### src/rtl/coproc_sequencer_if.sv
// coproc_sequencer_if: instruction issue handshake between the sequencer and
// the matrix coprocessor.
// Ports: cp_instr / cp_start (sequencer -> coprocessor),
//        cp_done / cp_overflow (coprocessor -> sequencer).
interface coproc_sequencer_if #(
   parameter int IW = 22
);
   logic [IW-1:0] cp_instr;
   logic          cp_start;
   logic          cp_done;
   logic          cp_overflow;

   modport master (
      output cp_instr,
      output cp_start,
      input  cp_done,
      input  cp_overflow
   );

   modport slave (
      input  cp_instr,
      input  cp_start,
      output cp_done,
      output cp_overflow
   );
endinterface

### src/rtl/coproc_sequencer.sv
// coproc_sequencer: stores a short coprocessor program and issues it one
// instruction at a time, free-running (start) or single-step (step).
// Latency: start -> cp_start two cycles later; cp_done -> next cp_start two cycles later.
// Backpressure: one instruction outstanding at a time; the next is not issued until cp_done.
// Ports: clk, rst_n (async, active-low); wr_en/wr_data/clr program loading (IDLE only);
//        start/step/abort control; cp (master) coprocessor handshake;
//        pc, count, full, busy, done, err_ovf status.
// Option: SEQ_OVF_HALT_EN - halt in FIN with err_ovf when cp_done reports overflow.
module coproc_sequencer #(
   parameter int DEPTH = 32,
   parameter int AW    = 5,
   parameter int IW    = 22
) (
   input  logic              clk,
   input  logic              rst_n,
   input  logic              wr_en,
   input  logic [IW-1:0]     wr_data,
   input  logic              clr,
   input  logic              start,
   input  logic              step,
   input  logic              abort,
   coproc_sequencer_if.master cp,
   output logic [AW-1:0]     pc,
   output logic [AW:0]       count,
   output logic              full,
   output logic              busy,
   output logic              done,
   output logic              err_ovf
);

   typedef enum logic [2:0] {IDLE, FETCH, ISSUE, WAIT, PAUSE, FIN} state_t;

   state_t        state;
   logic          run;
   logic          err_q;
   logic [IW-1:0] mem [DEPTH];
   logic          wr_ok;
   logic          last;
   logic          ovf_hit;

`ifdef SEQ_OVF_HALT_EN
   assign ovf_hit = cp.cp_overflow;
`else
   // Overflow never halts the program, so err_q stays at its reset value.
   logic unused_ovf;
   assign unused_ovf = cp.cp_overflow;
   assign ovf_hit    = 1'b0;
`endif

   assign full    = (count == (AW+1)'(DEPTH));
   assign err_ovf = err_q;
   // clr beats a simultaneous write; abort beats everything.
   assign wr_ok   = (state == IDLE) && wr_en && !clr && !full && !abort;
   // Checked before the increment, so pc never wraps.
   assign last    = ({1'b0, pc} == count - 1'b1);

   // Program store: no reset, written at the current fill level.
   always_ff @(posedge clk) begin
      if (wr_ok)
         mem[count[AW-1:0]] <= wr_data;
   end

   always_ff @(posedge clk or negedge rst_n) begin
      state_t nxt;
      if (!rst_n) begin
         state       <= IDLE;
         run         <= 1'b0;
         err_q       <= 1'b0;
         pc          <= '0;
         count       <= '0;
         cp.cp_instr <= '0;
         cp.cp_start <= 1'b0;
         busy        <= 1'b0;
         done        <= 1'b0;
      end else begin
         nxt         = state;
         cp.cp_start <= 1'b0;
         if (abort) begin
            nxt   = IDLE;
            pc    <= '0;
            err_q <= 1'b0;
         end else begin
            case (state)
               IDLE, FIN: begin
                  if (state == IDLE && clr)
                     count <= '0;
                  else if (wr_ok)
                     count <= count + 1'b1;
                  if ((start || step) && count != '0) begin
                     nxt   = FETCH;
                     pc    <= '0;
                     run   <= start;
                     err_q <= 1'b0;
                  end
               end
               PAUSE: begin
                  if (start || step) begin
                     nxt   = FETCH;
                     err_q <= 1'b0;
                     if (start)
                        run <= 1'b1;
                  end
               end
               FETCH: begin
                  // The memory read lands straight in the output register.
                  cp.cp_instr <= mem[pc];
                  cp.cp_start <= 1'b1;
                  nxt         = ISSUE;
               end
               ISSUE: nxt = WAIT;
               WAIT: begin
                  if (cp.cp_done) begin
                     if (ovf_hit) begin
                        nxt   = FIN;
                        err_q <= 1'b1;
                     end else if (last) begin
                        nxt = FIN;
                     end else begin
                        pc  <= pc + 1'b1;
                        nxt = run ? FETCH : PAUSE;
                     end
                  end
               end
               default: nxt = IDLE;
            endcase
         end
         state <= nxt;
         busy  <= (nxt == FETCH) || (nxt == ISSUE) || (nxt == WAIT);
         done  <= (nxt == FIN);
      end
   end

endmodule
### src/flat_wrapper.sv
// flat-port wrapper written by rule: the top's interface ports become plain ports
module coproc_sequencer_flat 
#(
   parameter int DEPTH = 32,
   parameter int AW    = 5,
   parameter int IW    = 22
)
  (clk, rst_n, wr_en, wr_data, clr, start, step, abort, pc, count, full, busy, done, err_ovf, cp_cp_instr, cp_cp_start, cp_cp_done, cp_cp_overflow);
  coproc_sequencer_if #(.IW(IW)) cp_i ();
  input  logic clk;
  input  logic rst_n;
  input  logic wr_en;
  input  logic [IW-1:0] wr_data;
  input  logic clr;
  input  logic start;
  input  logic step;
  input  logic abort;
  output logic [AW-1:0] pc;
  output logic [AW:0] count;
  output logic full;
  output logic busy;
  output logic done;
  output logic err_ovf;
  output wire logic [$bits(cp_i.cp_instr)-1:0] cp_cp_instr;
  output wire logic [$bits(cp_i.cp_start)-1:0] cp_cp_start;
  input wire logic [$bits(cp_i.cp_done)-1:0] cp_cp_done;
  input wire logic [$bits(cp_i.cp_overflow)-1:0] cp_cp_overflow;
  assign cp_cp_instr = cp_i.cp_instr;
  assign cp_cp_start = cp_i.cp_start;
  assign cp_i.cp_done = cp_cp_done;
  assign cp_i.cp_overflow = cp_cp_overflow;
  coproc_sequencer #(.DEPTH(DEPTH), .AW(AW), .IW(IW)) u_core (.clk(clk), .rst_n(rst_n), .wr_en(wr_en), .wr_data(wr_data), .clr(clr), .start(start), .step(step), .abort(abort), .cp(cp_i), .pc(pc), .count(count), .full(full), .busy(busy), .done(done), .err_ovf(err_ovf));
endmodule
### config.mk
export PLATFORM = ihp-sg13g2
export DESIGN_NAME = coproc_sequencer_flat
export DESIGN_NICKNAME = d
export VERILOG_FILES = /design/src/rtl/coproc_sequencer_if.sv /design/src/rtl/coproc_sequencer.sv /design/src/flat_wrapper.sv
export SDC_FILE = /design/constraint.sdc
export NUM_CORES = 1
export LEC_CHECK = 0
export ABC_AREA = 1
export BUFFER_PORTS_ARGS = -buffer_cell sg13g2_buf_4
export CAP_MARGIN = 10
export CORE_ASPECT_RATIO = 0.5
export CORE_MARGIN = 22
export CORE_UTILIZATION = 44
export DETAILED_ROUTE_END_ITERATION = 10
export SYNTH_ARGS = -nofsm -noshare
export SYNTH_HDL_FRONTEND = slang
export SYNTH_SLANG_ARGS = --single-unit
### constraint.sdc
create_clock -name clk -period 2.9 [get_ports clk]
set_input_delay 0.29 -clock clk [delete_from_list [all_inputs] [get_ports clk]]
set_output_delay 0.29 -clock clk [all_outputs]
set_load 0.005 [all_outputs]
==> metrics.txt, run 1 <==
Initial DRT Pass Iterations 5; Layout Utilization 52.19%; proportion of layout cells with a drive suffix above 1 5.686%; WP data arrival 2.54 ns; Post-CTS Hold Fix Bufs 0; final net count 5025; Setup crit start kind flip-flop; wire length on Metal2 69.99 mm; initial core utilization 44.38%; worst-path fanout max 8; Clock Latency Late Sink 0.34 ns; routed length on Metal4 3.373 mm; CP max-delay cell dfrbpq_1; Leakage 4706 nW; final count of pins violating max slew 0; CTS tree built; TritonCTS Sinks 744; Hold Violations, Final 0; Mapped Avg Cell Area 16.37 um2; Pwr per Cell Area 376.8 nW/um2; Vias 29370; Max-slew headroom 78.06%; Fmax 429.8 MHz; setup TNS 0 ns; Placed Cells 4882; n_diodes 0; Setup Crit Path Kind reg -> reg; Design Area, Final 75760 um2; CTS root buf buf_16; final WL 143.1 mm; DR iter-0 viols 1533; skew final 0.009098 ns; placed cell areas 70640 um2; outcome finished, violations left; Synth cell types 35; vias in the first global route 29910; gr usage total 9.875%; post-DR vias/cell 5.879; yosys warns 2; worst vdd ir 16.58 mV; Final Setup Violations 0; Die Height 314.6 um; routed wl Metal3 69.73 mm; CP Buf/Inv Count 6; die width 585.2 um; fin cells 4995; Core Region 145200 um2; final RePlAce weighted congestion 0.4565; Hold Worst Slack 0.1240 ns; # Max-Cap Violations 0; # IOs 69; Post-route DRC 0; clock-pin slew on the worst setup and hold paths 0.03 ns; global route overflow 0; # Taps 0; DIE AREA 184100 um2; Routed WL per cell 28.66 um; max-fanout violation count 1; post-layout min period 2.326 ns; CP Capture Type flip-flop; Core Rows 71; Cell Area, Synth 64430 um2; Gate Count Post-Synth 3935; count leader, synth nand2_1; RSZ-0062 raised after global routing false; WP data required 3.11 ns; DP Wirelength 107.9 mm; top cells by area, synth dfrbpq_1 (57%), o21ai_1 (11%), nand2_1 (10%), nand3_1 (4.8%), nand2b_1 (3.9%); post-synthesis sequential area ratio 56.57%; largest net degree at the start of global routing 17; Clock Tree Buf Depth 3; worst-margin pin slew 0.5501 ns; synth cell count leaders nand2_1 (921), o21ai_1 (779), dfrbpq_1 (744); initial antenna violation count 0; H-tree Lvls 4; biggest area consumer among synthesized cells dfrbpq_1; CP top delay family buffers and inverters; first-pass GRT wire length 215.7 mm; post-CTS sizing 0; port buffer count 66; ys flop type dfrbpq_1; Yosys reg bits 744; crit share post-route 80.22%; crit-path cells inv_2 > buf_2 > buf_1 > buf_1 > buf_1 > buf_1 > nand3_1 > nand3_1 > nand3_1 > nand3_1 > nand4_1 > o21ai_1; # Post-CTS Setup Buffers 0; Area Overhead vs Synth 17.60%; Hold Crit Class in -> reg; Inserted Clock Buffers 110; crit-path max cell delay 0.26 ns; share of the synthesized area in the top cell type 56.57%; violated checks max-fanout violations; Routed Antenna Nets 0
worst register-to-register path: stages (launching register included):
cell and delay (ns):
dfrbpq_1 0.26, inv_2 0.13, buf_2 0.19, buf_1 0.24
buf_1 0.24, buf_1 0.23, buf_1 0.21, nand3_1 0.15
nand3_1 0.07, nand3_1 0.10, nand3_1 0.14, nand4_1 0.17
o21ai_1 0.07
area by class of cell:
class | instances | area, um2
inverters | 99 | 569.7
repair buffers | 621 | 5284
tie cells | 705 | 5117
clock buffers | 113 | 5126
flip-flops and latches | 744 | 36450
multi-input cells | 2713 | 23220
fillers | 8249 | 69420
registers in the layout (all words and copies together) (netlist names):
register,flops
u_core.run,1
u_core.state,3
u_core.mem,704
u_core.count,6
u_core.busy,1
u_core.cp.cp_start,1
u_core.pc,5
u_core.cp.cp_instr,22
u_core.done,1
stage by stage:
stage / total power [mW] / worst slack, ns
finish: 28.55 / 0.5735
global route: 29.50 / 0.3724
CTS: 28.53 / 0.5725
detailed placement: 19.86 / 0.6241
global placement: 19.77 / 0.6372
floorplan: 18.45 / 1.596
where the power goes:
part	switching, mW	internal (mW)
Combinational	2.53	1.50
Sequential	0.374	15.4
Clock	3.07	5.65
Total	5.97	22.6
layer usage:
| metal | track usage [%] | share of wire [%] | vias to the layer above |
|---|---|---|---|
| Metal1 | - | - | 15130 |
| Metal2 | 22.01 | 49 | 13700 |
| Metal3 | 17.82 | 49 | 531 |
| Metal4 | 0.02954 | 2.4 | 4 |
| Metal5 | 0 | 0.027 | - |
kinds of logic after synthesis:
| logic type | share of synthesized area [%] |
|---|---|
| simple gates | 20.86 |
| compound gates | 15.09 |
| flops | 56.57 |
| buf+inv | 7.362 |
| xor+xnor | 0.09012 |
| other cells | 0.02253 |
worst paths after layout:
check / startpoint / endpoint / slack (ns) / cells past startpoint
max: u_core.pc[1]$_DFFE_PN0P_ / u_core.cp.cp_instr[20]$_DFFE_PN0P_ / 0.57 / 12
min: abort / u_core.state[2]$_DFF_PN0_ / 0.12 / 2
max reg2reg: u_core.pc[1]$_DFFE_PN0P_ / u_core.cp.cp_instr[20]$_DFFE_PN0P_ / 0.57 / 12
min reg2reg: u_core.mem[25][7]$_DFFE_PP_ / u_core.mem[25][7]$_DFFE_PP_ / 0.28 / 2
max in group asynchronous: rst_n / u_core.cp.cp_instr[0]$_DFFE_PN0P_ / 2.04 / 3
min in group asynchronous: rst_n / u_core.done$_DFF_PN0_ / 0.15 / 1
cell usage in the layout, fill, tap and decap left out, drive strengths merged:
cell type and instances:
nand2 927, o21ai 779, dfrbpq 744, buf 734, tiehi 704, nand3 340, nand2b 277, a21oi 179
inv 99, nor2 52, a22oi 51, nor3 42, a221oi 22, nor2b 14, a21o 11, nand4 7
xnor2 3, and2 3, nand3b 2, xor2 1, or2 1, and3 1, nor4 1, tielo 1
No activity file was read; power rests on OpenSTA's default activity.
==> run 2, diff against run 1 <==
- clock period: 2.9 -> 2.2 ns (I/O delays scaled with it)
==> run 2 against run 1 <==
Effect of this change:
- the flow still finishes with violations (max-fanout violations)
- clock-buffer cell count unchanged
- flip-flop and latch count unchanged
- worst hold slack lost 0.018 ns
- core utilization rose by 0.23 points
- cell count is 0.80% higher
- die area stayed put
- highest routed layer unchanged
- routed wire length grew 0.57%
==> metrics.txt, run 2 (synthesized netlist as in run 1, its figures left out) <==
outcome finished, violations left; violated checks max-fanout violations; Setup crit start kind input pin; Final Setup Violations 0; Fmax 497.2 MHz; global route overflow 0; port buffer count 66; TritonCTS Sinks 744; skew final 0.007277 ns; RSZ-0062 raised after global routing false; CP Capture Type flip-flop; Layout Utilization 52.42%; Die Height 314.6 um; n_diodes 0; GR Util Metal3 17.62%; Hold Violations, Final 0; Metal4 Use GR 0.07044%; Metal2 Use GR 22.28%; # Max-Cap Violations 0; post-DR vias/cell 5.867; largest net degree at the start of global routing 17; initial antenna violation count 0; Clk network pwr share 30.5%; Setup Crit Path Kind in -> reg; Place WS -0.07416 ns; DIE AREA 184100 um2; first-pass GRT wire length 215.7 mm; crit-path max cell delay 0.36 ns; Area Overhead vs Synth 18.13%; initial core utilization 44.38%; final WL 144.0 mm; # IOs 69; CP top delay family buffers and inverters; Overall Power 37.64 mW; Core Rows 71; R2R cell count 10; H-tree Lvls 4; FF-to-FF End u_core.pc[3]$_DFFE_PN0P_; final RePlAce weighted congestion 0.4622; Worst Hold Depth 3; Max-slew headroom 74.72%; worst vdd ir 37.07 mV; DP Wirelength 109.3 mm; WP data arrival 2.20 ns; Register Area 36450 um2; CTS tree built; CP Buf/Inv Count 6; crit path from abort; Initial DRT Pass Iterations 5; worst-path fanout max 8; most frequent cells in the layout nand2_1 (921), o21ai_1 (779), dfrbpq_1 (744); Post-route DRC 0; Routed WL per cell 28.59 um; post-layout min period 2.011 ns; # Taps 0; die width 585.2 um; crit-path cells dlygate4sd3_1 > buf_4 > nor2_2 > inv_2 > nor3_2 > nand2_2 > nor3_2 > buf_1 > nand2_1 > buf_4 > buf_1 > o21ai_1; Core Region 145200 um2; # Post-CTS Setup Buffers 0; R2R Setup Slk 0.22 ns; fill cell count 8210; CTS root buf buf_16; commonest non-fill, non-tap cell in the layout nand2_1; Sw Ratio 20.81%; max-fanout violation count 1; final net count 5065; DR iter-0 viols 1504; post-route setup slack 0.1888 ns; clock-pin slew on the worst setup and hold paths 0.02 ns; Gate power share 14.1%; area of the multi-input gates 23220 um2; sequential share of power 55.4%; Leakage 4703 nW; Clock Tree Buf Depth 3; P_int 29.80 mW; Clock Latency Late Sink 0.34 ns; gr busiest metal Metal2; proportion of layout cells with a drive suffix above 1 5.621%; CP max-delay cell dlygate4sd3_1; vias in the first global route 29900; Inserted Clock Buffers 110; Vias 29540; crit share post-route 91.42%; Worst path depth 12; worst-margin pin slew 0.6339 ns; Routed Antenna Nets 0; setup TNS 0 ns; Sw Pwr 7.831 mW; Pwr per Cell Area 494.5 nW/um2; Hold Crit Class in -> reg; WP data required 2.39 ns; gr usage total 9.914%; reg2reg start u_core.pc[0]$_DFFE_PN0P_; final count of pins violating max slew 0; crit path capture u_core.mem[13][16]$_DFFE_PP_; max reg flops 704
run 2: cell count changes in the layout (fill, tap and decap cells not counted), moves of 2 or more:
cell / change
buf_1: +40
buf_4: -8
buf_8: +5
dlygate4sd3_1: +2
run 2: cell type report:
cell class | count | area share [%]
inverters | 99 | 0.7558
multi-input cells | 2713 | 30.51
tie cells | 705 | 6.723
clock buffers | 113 | 6.735
flip-flops and latches | 744 | 47.89
repair buffers | 661 | 7.381
run 2: routing by layer:
metal | routed length (um) | part of all wire, %
Metal5 | 456 | 0.32
Metal3 | 69250 | 48
Metal4 | 3731 | 2.6
Metal2 | 70510 | 49
run 2: worst min-delay path by stage:
stage / from / to
after floorplan: u_core.mem[13][0]$_DFFE_PP_ / u_core.mem[13][0]$_DFFE_PP_
after global routing: start / u_core.run$_DFFE_PN0P_
after CTS: rst_n / u_core.cp.cp_instr[4]$_DFFE_PN0P_
after detailed placement: u_core.mem[24][1]$_DFFE_PP_ / u_core.mem[24][1]$_DFFE_PP_
final: start / u_core.run$_DFFE_PN0P_
after global placement: u_core.mem[7][0]$_DFFE_PP_ / u_core.mem[7][0]$_DFFE_PP_
run 2: stage by stage:
stage	cell area [um2]	hold WS, ns	cells
floorplan	69530	0.2652	4638
global placement	70920	0.2744	4919
detailed placement	70940	0.2785	4921
CTS	76090	0.0006628	5035
global route	76100	0.03481	5035
finish	76100	0.1063	5035
run 2: worst min-delay path, cell delays in order:
cell	delay, ns
buf_4	0.06
nor2_1	0.07
o21ai_1	0.06
run 2: repair_timing:
item | 4_1_cts | 5_1_grt
gates resized for setup | 2 | 2
endpoints found under the setup margin | 2 | 6
hold endpoints to repair | 1 | 1
hold buffers | 1 | 1
run 2: power groups by stage:
| stage | clock [mW] | sequential (mW) | combinational (mW) |
|---|---|---|---|
| floorplan | 0 | 20.8 | 3.53 |
| global placement | 0 | 20.9 | 5.16 |
| detailed placement | 0 | 21.0 | 5.24 |
| CTS | 11.5 | 20.8 | 5.28 |
| global route | 12.0 | 20.9 | 5.94 |
| finish | 11.5 | 20.8 | 5.32 |
